<file path="src/rtl/msg_pingpong_buffer_if.sv">
`default_nettype none
// ============================================================================
// Module   : msg_pingpong_buffer_if
// Brief    : Producer/reader bundle for the double-buffered message store.
// Revision : 1.0 - initial release
// ============================================================================
interface msg_pingpong_buffer_if #(
    parameter int DATA_W = 8,
    parameter int ADDR_W = 16
);
    logic              wr_rq;
    logic [ADDR_W-1:0] wr_addr;
    logic [DATA_W-1:0] wr_data;
    logic              wr_rdy;
    logic              wr_commit;
    logic [ADDR_W-1:0] wr_len;
    logic              rd_rq;
    logic [ADDR_W-1:0] rd_addr;
    logic              rd_rdy;
    logic [DATA_W-1:0] data_o;
    logic              rd_release;
    logic              msg_valid;
    logic [ADDR_W-1:0] msg_len;
    logic [DATA_W-1:0] msg_sum;
    logic              overrun;

    modport master (
        output wr_rq, wr_addr, wr_data, wr_commit, wr_len,
        output rd_rq, rd_addr, rd_release,
        input  wr_rdy, rd_rdy, data_o, msg_valid, msg_len, msg_sum, overrun
    );

    modport slave (
        input  wr_rq, wr_addr, wr_data, wr_commit, wr_len,
        input  rd_rq, rd_addr, rd_release,
        output wr_rdy, rd_rdy, data_o, msg_valid, msg_len, msg_sum, overrun
    );
endinterface
`default_nettype wire

</file>
<file path="src/rtl/msg_pingpong_buffer.sv">
`default_nettype none
// ============================================================================
// Module   : msg_pingpong_buffer
// Brief    : Two-bank message store; producer fills one bank while the coder
//            drains the other. MSG_BUF_CHECKSUM_EN enables the XOR checksum.
// Revision : 1.0 - initial release
// ============================================================================
module msg_pingpong_buffer #(
    parameter int DATA_W = 8,
    parameter int ADDR_W = 16,
    parameter int DEPTH  = 256,
    parameter int RD_LAT = 1
) (
    input  wire logic            clk,
    input  wire logic            rst_l,
    msg_pingpong_buffer_if.slave bus
);
    localparam int         c_IDX_W     = $clog2(DEPTH);
    localparam logic [1:0] c_WAIT_LAST = 2'(RD_LAT > 1 ? RD_LAT - 2 : 0);

    typedef enum logic [0:0] {WR_IDLE = 1'b0, WR_ACK = 1'b1} wr_state_t;
    typedef enum logic [1:0] {RD_IDLE = 2'd0, RD_WAIT = 2'd1, RD_ACK = 2'd2} rd_state_t;

    wr_state_t         r_wr_state, w_wr_state_nxt;
    rd_state_t         r_rd_state, w_rd_state_nxt;

    logic [DATA_W-1:0] r_mem [2*DEPTH];
    logic              r_bank_sel;
    logic              r_msg_valid;
    logic              r_pending;
    logic              r_overrun;
    logic [ADDR_W-1:0] r_msg_len;
    logic [ADDR_W-1:0] r_pend_len;
    logic [1:0]        r_rd_cnt;
    logic [DATA_W-1:0] r_rd_q;
    logic [DATA_W-1:0] r_data_o;

    logic              w_wr_in_range, w_rd_in_range;
    logic              w_wr_accept, w_rd_accept;
    logic              w_wr_rdy, w_rd_rdy, w_rd_load;
    logic              w_commit_swap, w_commit_pend, w_overrun;
    logic              w_release_swap, w_release_clear, w_swap;
    logic [DATA_W-1:0] w_rd_mem;

    generate
        if (ADDR_W > c_IDX_W) begin : g_addr_check
            assign w_wr_in_range = (bus.wr_addr[ADDR_W-1:c_IDX_W] == '0);
            assign w_rd_in_range = (bus.rd_addr[ADDR_W-1:c_IDX_W] == '0);
        end else begin : g_addr_full
            assign w_wr_in_range = 1'b1;
            assign w_rd_in_range = 1'b1;
        end
    endgenerate

    // Writes stall while a second message waits for the reader to release.
    assign w_wr_accept = (r_wr_state == WR_IDLE) && bus.wr_rq && !r_pending;
    assign w_rd_accept = (r_rd_state == RD_IDLE) && bus.rd_rq;

    always_ff @(posedge clk) begin
        if (rst_l && w_wr_accept && w_wr_in_range)
            r_mem[{r_bank_sel, bus.wr_addr[c_IDX_W-1:0]}] <= bus.wr_data;
    end

    assign w_rd_mem = w_rd_in_range ? r_mem[{~r_bank_sel, bus.rd_addr[c_IDX_W-1:0]}] : '0;

    // ---------------- write FSM ----------------
    always_ff @(posedge clk or negedge rst_l) begin
        if (!rst_l) r_wr_state <= WR_IDLE;
        else        r_wr_state <= w_wr_state_nxt;
    end

    always_comb begin
        w_wr_state_nxt = r_wr_state;
        w_wr_rdy       = 1'b0;
        case (r_wr_state)
            WR_IDLE: if (w_wr_accept) w_wr_state_nxt = WR_ACK;
            WR_ACK: begin
                w_wr_rdy       = 1'b1;
                w_wr_state_nxt = WR_IDLE;
            end
            default: w_wr_state_nxt = WR_IDLE;
        endcase
    end

    // ---------------- read FSM ----------------
    always_ff @(posedge clk or negedge rst_l) begin
        if (!rst_l) r_rd_state <= RD_IDLE;
        else        r_rd_state <= w_rd_state_nxt;
    end

    always_comb begin
        w_rd_state_nxt = r_rd_state;
        w_rd_rdy       = 1'b0;
        w_rd_load      = 1'b0;
        case (r_rd_state)
            RD_IDLE: begin
                if (w_rd_accept) begin
                    if (RD_LAT == 1) begin
                        w_rd_state_nxt = RD_ACK;
                        w_rd_load      = 1'b1;
                    end else begin
                        w_rd_state_nxt = RD_WAIT;
                    end
                end
            end
            RD_WAIT: begin
                if (r_rd_cnt == c_WAIT_LAST) begin
                    w_rd_state_nxt = RD_ACK;
                    w_rd_load      = 1'b1;
                end
            end
            RD_ACK: begin
                w_rd_rdy       = 1'b1;
                w_rd_state_nxt = RD_IDLE;
            end
            default: w_rd_state_nxt = RD_IDLE;
        endcase
    end

    // Data is captured at request time so a swap mid-read cannot change it.
    always_ff @(posedge clk or negedge rst_l) begin
        if (!rst_l) begin
            r_rd_cnt <= '0;
            r_rd_q   <= '0;
            r_data_o <= '0;
        end else begin
            if (w_rd_accept) begin
                r_rd_cnt <= '0;
                r_rd_q   <= w_rd_mem;
            end else if (r_rd_state == RD_WAIT) begin
                r_rd_cnt <= r_rd_cnt + 2'd1;
            end
            if (w_rd_load)
                r_data_o <= (r_rd_state == RD_IDLE) ? w_rd_mem : r_rd_q;
        end
    end

    // ---------------- commit / release ----------------
    assign w_commit_swap   = bus.wr_commit && (!r_msg_valid || (!r_pending && bus.rd_release));
    assign w_commit_pend   = bus.wr_commit && r_msg_valid && !r_pending && !bus.rd_release;
    assign w_overrun       = bus.wr_commit && r_pending;
    assign w_release_swap  = bus.rd_release && r_msg_valid && r_pending;
    assign w_release_clear = bus.rd_release && r_msg_valid && !r_pending && !bus.wr_commit;
    assign w_swap          = w_commit_swap || w_release_swap;

    always_ff @(posedge clk or negedge rst_l) begin
        if (!rst_l) begin
            r_bank_sel  <= 1'b0;
            r_msg_valid <= 1'b0;
            r_pending   <= 1'b0;
            r_overrun   <= 1'b0;
            r_msg_len   <= '0;
            r_pend_len  <= '0;
        end else begin
            r_overrun <= w_overrun;
            if (w_swap) begin
                r_bank_sel  <= ~r_bank_sel;
                r_msg_valid <= 1'b1;
                r_msg_len   <= w_commit_swap ? bus.wr_len : r_pend_len;
            end else if (w_release_clear) begin
                r_msg_valid <= 1'b0;
            end
            if (w_commit_pend) begin
                r_pending  <= 1'b1;
                r_pend_len <= bus.wr_len;
            end else if (w_release_swap) begin
                r_pending  <= 1'b0;
            end
        end
    end

`ifdef MSG_BUF_CHECKSUM_EN
    logic [DATA_W-1:0] r_fill_sum;
    logic [DATA_W-1:0] r_msg_sum;
    logic [DATA_W-1:0] w_fill_sum_upd;

    // A write landing with the commit still belongs to the committed message.
    assign w_fill_sum_upd = (w_wr_accept && w_wr_in_range) ? (r_fill_sum ^ bus.wr_data) : r_fill_sum;

    always_ff @(posedge clk or negedge rst_l) begin
        if (!rst_l) begin
            r_fill_sum <= '0;
            r_msg_sum  <= '0;
        end else if (w_swap) begin
            r_msg_sum  <= w_fill_sum_upd;
            r_fill_sum <= '0;
        end else begin
            r_fill_sum <= w_fill_sum_upd;
        end
    end

    assign bus.msg_sum = r_msg_sum;
`else
    assign bus.msg_sum = '0;
`endif

    assign bus.wr_rdy    = w_wr_rdy;
    assign bus.rd_rdy    = w_rd_rdy;
    assign bus.data_o    = r_data_o;
    assign bus.msg_valid = r_msg_valid;
    assign bus.msg_len   = r_msg_len;
    assign bus.overrun   = r_overrun;
endmodule
`default_nettype wire

</file>
<file path="src/flat_wrapper.sv">
// flat-port wrapper written by rule: the top's interface ports become plain ports
module msg_pingpong_buffer_flat 
#(
    parameter int DATA_W = 8,
    parameter int ADDR_W = 16,
    parameter int DEPTH  = 256,
    parameter int RD_LAT = 1
)
  (clk, rst_l, bus_wr_rq, bus_wr_addr, bus_wr_data, bus_wr_commit, bus_wr_len, bus_rd_rq, bus_rd_addr, bus_rd_release, bus_wr_rdy, bus_rd_rdy, bus_data_o, bus_msg_valid, bus_msg_len, bus_msg_sum, bus_overrun);
  msg_pingpong_buffer_if #(.DATA_W(DATA_W), .ADDR_W(ADDR_W)) bus_i ();
  input  wire logic clk;
  input  wire logic rst_l;
  input wire logic [$bits(bus_i.wr_rq)-1:0] bus_wr_rq;
  input wire logic [$bits(bus_i.wr_addr)-1:0] bus_wr_addr;
  input wire logic [$bits(bus_i.wr_data)-1:0] bus_wr_data;
  input wire logic [$bits(bus_i.wr_commit)-1:0] bus_wr_commit;
  input wire logic [$bits(bus_i.wr_len)-1:0] bus_wr_len;
  input wire logic [$bits(bus_i.rd_rq)-1:0] bus_rd_rq;
  input wire logic [$bits(bus_i.rd_addr)-1:0] bus_rd_addr;
  input wire logic [$bits(bus_i.rd_release)-1:0] bus_rd_release;
  output wire logic [$bits(bus_i.wr_rdy)-1:0] bus_wr_rdy;
  output wire logic [$bits(bus_i.rd_rdy)-1:0] bus_rd_rdy;
  output wire logic [$bits(bus_i.data_o)-1:0] bus_data_o;
  output wire logic [$bits(bus_i.msg_valid)-1:0] bus_msg_valid;
  output wire logic [$bits(bus_i.msg_len)-1:0] bus_msg_len;
  output wire logic [$bits(bus_i.msg_sum)-1:0] bus_msg_sum;
  output wire logic [$bits(bus_i.overrun)-1:0] bus_overrun;
  assign bus_i.wr_rq = bus_wr_rq;
  assign bus_i.wr_addr = bus_wr_addr;
  assign bus_i.wr_data = bus_wr_data;
  assign bus_i.wr_commit = bus_wr_commit;
  assign bus_i.wr_len = bus_wr_len;
  assign bus_i.rd_rq = bus_rd_rq;
  assign bus_i.rd_addr = bus_rd_addr;
  assign bus_i.rd_release = bus_rd_release;
  assign bus_wr_rdy = bus_i.wr_rdy;
  assign bus_rd_rdy = bus_i.rd_rdy;
  assign bus_data_o = bus_i.data_o;
  assign bus_msg_valid = bus_i.msg_valid;
  assign bus_msg_len = bus_i.msg_len;
  assign bus_msg_sum = bus_i.msg_sum;
  assign bus_overrun = bus_i.overrun;
  msg_pingpong_buffer #(.DATA_W(DATA_W), .ADDR_W(ADDR_W), .DEPTH(DEPTH), .RD_LAT(RD_LAT)) u_core (.clk(clk), .rst_l(rst_l), .bus(bus_i));
endmodule
</file>
<file path="config.mk">
export PLATFORM = asap7
export DESIGN_NAME = msg_pingpong_buffer_flat
export DESIGN_NICKNAME = d
export VERILOG_FILES = /design/src/rtl/msg_pingpong_buffer_if.sv /design/src/rtl/msg_pingpong_buffer.sv /design/src/flat_wrapper.sv
export SDC_FILE = /design/constraint.sdc
export NUM_CORES = 2
export LEC_CHECK = 0
export BUFFER_PORTS_ARGS = -buffer_cell BUFx2_ASAP7_75t_R
export CAP_MARGIN = 20
export CORE_ASPECT_RATIO = 2
export CORE_UTILIZATION = 45
export CORNER = WC
export DETAILED_ROUTE_END_ITERATION = 16
export MAX_ROUTING_LAYER = M5
export SLEW_MARGIN = 40
export SYNTH_ARGS = -nofsm -noshare
export SYNTH_HDL_FRONTEND = slang
export SYNTH_SLANG_ARGS = --single-unit
</file>
<file path="constraint.sdc">
# times in ps, capacitances in fF
create_clock -name clk -period 810 [get_ports clk]
set_input_delay 40.5 -clock clk [delete_from_list [all_inputs] [get_ports clk]]
set_output_delay 40.5 -clock clk [all_outputs]
set_load 1 [all_outputs]
</file>
Word-level counts from Yosys, hierarchy flattened:

Memory sizes are Yosys's and may differ from the RTL's.
Cells that the tools add are included.

* multiplexer cells: 21
* bitwise logic cells: 2
* add/subtract/negate cells: 1
* reductions and logical operators: 29
* equal/unequal tests: 4

Operators by type and width (count)
* $logic_not 8->1: 2
* $mux 16: 1
* $mux 8: 2
* $logic_and 1x1->1: 15
* $mux 1: 11
* $mux 2: 4
* $reduce_bool 2->1: 3
* $logic_not 1->1: 4
* $logic_not 2->1: 2
* $ne 2x1->1 const B: 2
* $pmux 1 s2: 2
* $pmux 2 s2: 1
* $add 2x1->2 const B: 1
* $eq 2x1->1 const B: 1
* $eq 2x2->1 const B: 1
* $logic_or 1x1->1: 2
* $not 1->1: 2
* $reduce_and 2->1: 1

* word-level logic and storage cells: 69
* output and inout bits: 36
* memory bits (writable): 4096
* input port bits: 62
* memories: 1
* bits in registers: 57

Memories
* u_core.r_mem: depth 512, width 8, rd ports 1, clocked after memory_dff 0, write ports 1, line msg_pingpong_buffer.sv:27 `logic [DATA_W-1:0] r_mem [2*DEPTH];`

Depth between registers and ports, before layout:

* depth after elaboration: 7
* mapped depth: 14
* depth with buffers taken out: 9

Least setup slack after synthesis:

No wires, ideal clock.

* kind: reg2reg
* start: register u_core.r_pending
* end: memory u_core.r_mem[360][5]
* clock period less this slack: 614.8 ps
* stages on the path, launching flop included: 13
* setup slack: 195.2 ps
* buffers on the path: 4
* data arrival time: 586.4 ps
* cells stage by stage: DFFASRHQNx1 -> AND3x4 -> AND3x1 -> AND4x1 -> NAND2x1 -> BUFx3 -> OR3x1 -> BUFx3 -> OR2x2 -> BUFx2 -> BUFx2 -> NAND2x1 -> OA21x2

* word-level cells in the longest chain between the ends: 6

RTL lines
* from (decl): line msg_pingpong_buffer.sv:30 `logic r_pending;`
* from (signal assigned): line msg_pingpong_buffer.sv:150 `r_pending <= 1'b0;`
* from (signal assigned): line msg_pingpong_buffer.sv:164 `r_pending <= 1'b1;`
* from (signal assigned): line msg_pingpong_buffer.sv:167 `r_pending <= 1'b0;`
* $logic_not 1->1: line msg_pingpong_buffer.sv:56 `assign w_wr_accept = (r_wr_state == WR_IDLE) && bus.wr_rq && !r_pending;`
* $logic_and 1x1->1: line msg_pingpong_buffer.sv:56
* $logic_and 1x1->1 (2 in a row): line msg_pingpong_buffer.sv:60 `if (rst_l && w_wr_accept && w_wr_in_range)`
* $mux 1: line msg_pingpong_buffer.sv:60
* $mux 1 (not written as such): line msg_pingpong_buffer.sv:61 `r_mem[{r_bank_sel, bus.wr_addr[c_IDX_W-1:0]}] <= bus.wr_data;`
* to (decl): line msg_pingpong_buffer.sv:27

Every way passes these cells.

Final worst setup path:

* start: register u_core.r_pending
* end: memory u_core.r_mem[205][5]

Same word-level chain as after synthesis.

==> results by group <==
Timing
  • Slew headroom: 0.357
  • Final worst-path cycle share: 0.981
  • Endpoints failing setup: 0
  • Slew @ Worst Pin: ~210 ps
  • Hold slack: 32.5 ps
  • Fmax: around 1.3 GHz
  • Fin. Hold Viols: 0
  • Final min period: 795 ps
  • Fin. max-slew vios: 0
  • Setup Total Neg Slack: 0 ps
  • Setup Skew: approximately 19 ps
  • RSZ-0062 raised after global routing: no

Synthesis
  • Adder-Cell Fraction of Synth Area: 0
  • Mapped Avg Cell Area: about 0.13 um^2
  • Total number of yosys warnings: 1
  • Share of the synthesized area in the top cell type: 0.427
  • Part of the Yosys area used for sequential elements: 0.433
  • Area leader, netlist: DFFHQNx1
  • Cell count after synthesis: roughly 22,000
  • Post-synth top flop: DFFHQNx1
  • Xor and xnor area share after synthesis: 0.0000574
  • Synth unique cells: 48
  • Post-synth ARST share: 0.0111
  • Largest cells by area after synthesis: DFFHQNx1 43%, NOR2x1 13%, AO21x1 13%
  • Mapped Area: between 2000 and 3000 um^2
  • Largest family of logic cells by synthesized area: compound AO/OA/AOI/OAI gates
  • Post-synthesis compound-gate area fraction: 0.251
  • Synth Register Bits: approximately 4,100
  • Simple-gate share of the synthesized area: 0.240

Min path
  • Hold Path Class: in -> reg
  • Min-delay src: bus_wr_data[3]

Worst setup path
  • Type of origin of the critical path: register
  • Critical path, cell by cell: AND3x4 > AND3x1 > AND4x1 > NAND2x1 > BUFx6f > OR3x1 > BUFx3 > BUFx3 > NOR2x1 > BUFx2 > NOR2x1 > AO21x1 > BUFx2
  • Worst r2r src: u_core.r_pending$_DFFE_PN0P_
  • Worst Path Arrival: ~1000 ps
  • Critical path type: reg -> reg
  • Worst Path Required: 987 ps
  • Worst path slowest cell: DFFASRHQNx1
  • Worst setup path startpoint: u_core.r_pending$_DFFE_PN0P_
  • Max incr delay on CP: 106 ps
  • Crit Path Max Fanout: 16
  • Worst Setup End Kind: register

Route
  • Detailed Routing Iterations Pass 1: 5
  • DR vias/cell: 8.41
  • Routed via count: between 150k and 200k
  • Average wire per standard cell: 3.53 um
  • DRC viols: 0
  • Drt total wl: slightly above 80,000 um
  • DRT antenna net count: 0
  • 1st-iter DRT viols: between 4,000 and 5,000

Clock tree
  • TritonCTS clock tree: done
  • Clk pin slew, worst setup/hold paths: 23 ps
  • Post-CTS setup buffers: 0
  • Clock latency at the later pin of the worst-skew pair: around 190 ps
  • Root Buffer: BUFx24
  • Hold-fix buffers, CTS: 230
  • Total CTS buffers: 204
  • Clk sinks: a little over 4,000
  • Clock buffer depth: 4
  • H-tree levels: 4

Finish
  • Diodes inserted: 0
  • Layout cell share with drive strength beyond 1: 0.221
  • Final-stage net count: 21,800
  • Synth-to-Final Area Change: 5.38%

Die
  • DIE AREA: around 6600 um^2
  • Die X-Extent: 57.7 um
  • Num rows: a little over 400
  • Core area: 6190 um^2
  • Die height: around 110 um
  • Initial Utilization: 0.452
  • Num ports: between 90 and 100

Power and ir drop
  • PwrDens: ~3300 nW/um^2
  • Sequential Power Share: 0.495
  • Gate power share: 0.085
  • Leakage: ~37,000 nW
  • Int Pwr: about 7.5 mW
  • Sw frac: 0.224
  • P_sw: 2.17 mW
  • Worst vdd ir: 2.39 mV
  • Clk network pwr share: 0.420

Status
  • Status: completed

GRT
  • GRT Total Usage: 0.186
  • Largest net degree at the start of global routing: 73
  • Vias in the first global route: between 150k and 200k
  • GR Overflow Total: 0
  • First-pass GRT wire length: about 110,000 um

Place
  • Port Buf Inserts: approximately 90
  • Post-DP HPWL: ~56,000 um
  • Routability congestion estimate: between 0.6 and 0.7

Flow run
  • Max Cap Viol: 0
final timing paths:
check | to | slack [ps] | depth (start not counted)
setup / recovery | u_core.r_mem[205][5]$_DFFE_PP_ | 15 | 13
hold / removal | u_core.r_mem[136][3]$_DFFE_PP_ | 33 | 5
setup reg to reg | u_core.r_mem[205][5]$_DFFE_PP_ | 15 | 13
hold reg to reg | u_core.r_mem[200][5]$_DFFE_PP_ | 98 | 2
max in group asynchronous | u_core.bus.msg_len[9]$_DFFE_PN0P_ | 658 | 11
min in group asynchronous | u_core.r_pend_len[6]$_DFFE_PN0P_ | 61 | 10
registers in the layout, summed over array words and instances, names as in the netlist:
signal and cells:
u_core.bus.overrun 1, u_core.r_mem 4096, u_core.r_rd_state 1, u_core.r_wr_state 1, u_core.bus.msg_valid 1, u_core.bus.msg_len 16
u_core.r_pend_len 16, u_core.bus.data_o 8, u_core.r_bank_sel 1, u_core.r_pending 1
cells in the final DEF (no fill, tap or decap), types with 61 or more instances in the layout:
| master | n |
|---|---|
| OA211x2 | 1580 |
| AO221x1 | 102 |
| BUFx6f | 216 |
| AND3x1 | 61 |
| OR2x2 | 369 |
| BUFx3 | 191 |
| AOI211x1 | 163 |
| NOR2x2 | 110 |
| AO33x2 | 93 |
| OR4x1 | 291 |
| OR3x1 | 166 |
| INVx1 | 1422 |
| DFFHQNx1 | 4096 |
| NOR2x1 | 4226 |
| OA21x2 | 411 |
| NAND2x1 | 1876 |
| AO21x1 | 4213 |
| OAI21x1 | 199 |
| BUFx5 | 106 |
| AND2x2 | 370 |
| BUFx2 | 845 |
| BUFx24 | 218 |
metal layers:
metal,up-vias,wire length [um],track usage
M1,72500,-,-
M7,-,0,-
M6,0,0,-
M4,655,5550,0.0137
M2,112000,27800,0.294
M5,0,1880,0.0214
M3,9365,46400,0.352
worst max-delay path, delay by kind of cell (launching register included):
family                 cells  cell delay, ps
AO/OA/AOI/OAI              1              37
buffers and inverters      5             255
flip-flops                 1             106
AND/OR/NAND/NOR            7             359
metrics by stage:
step,worst slack [ps],std cells,utilization,total power [mW],instance area (um^2)
floorplan,195,22000,-,5.50,2800
global placement,7.93,22300,0.449,5.70,2780
detailed placement,9.15,22500,0.452,5.72,2800
CTS,43.2,23000,0.473,9.66,2930
global route,6.47,23100,0.476,9.83,2950
finish,15.0,23100,0.476,9.68,2950
Yosys cell counts, types with 166 or more instances:
cell / count
AND2x2: 370
AO21x1: 4213
BUFx2: 1544
BUFx3: 265
DFFHQNx1: 4096
INVx1: 1425
NAND2x1: 1876
NOR2x1: 4226
OA211x2: 1580
OA21x2: 411
OAI21x1: 199
OR2x2: 369
OR3x1: 166
OR4x1: 291
cell type report:
cell class / count / area [um^2]
fill: 30700 / 3250
clock buffer: 329 / 110
timing repair buffer: 1434 / 149
tie: 54 / 2.36
multi-input combinational: 14500 / 1370
sequential: 4142 / 1210
inverter: 1429 / 63.0
tap: 1238 / 36.1
clock inverter: 31 / 3.69
power groups by stage:
| stage | Combinational [mW] | Sequential, mW | Clock, mW |
|---|---|---|---|
| 6_report | 0.822 | 4.79 | 4.07 |
| 2_1_floorplan | 0.552 | 4.95 | 0 |
| 3_5_place_dp | 0.769 | 4.95 | 0 |
| 5_1_grt | 0.842 | 4.79 | 4.21 |
| 4_1_cts | 0.796 | 4.79 | 4.08 |
| 3_3_place_gp | 0.754 | 4.95 | 0 |
kinds of logic after synthesis:
family / count (synthesis)
buffers and inverters: 3356
AND/OR/NAND/NOR: 7519
flip-flops: 4142
XOR/XNOR: 1
AO/OA/AOI/OAI: 6938
other: 2
(Power assumes the default switching activity.)
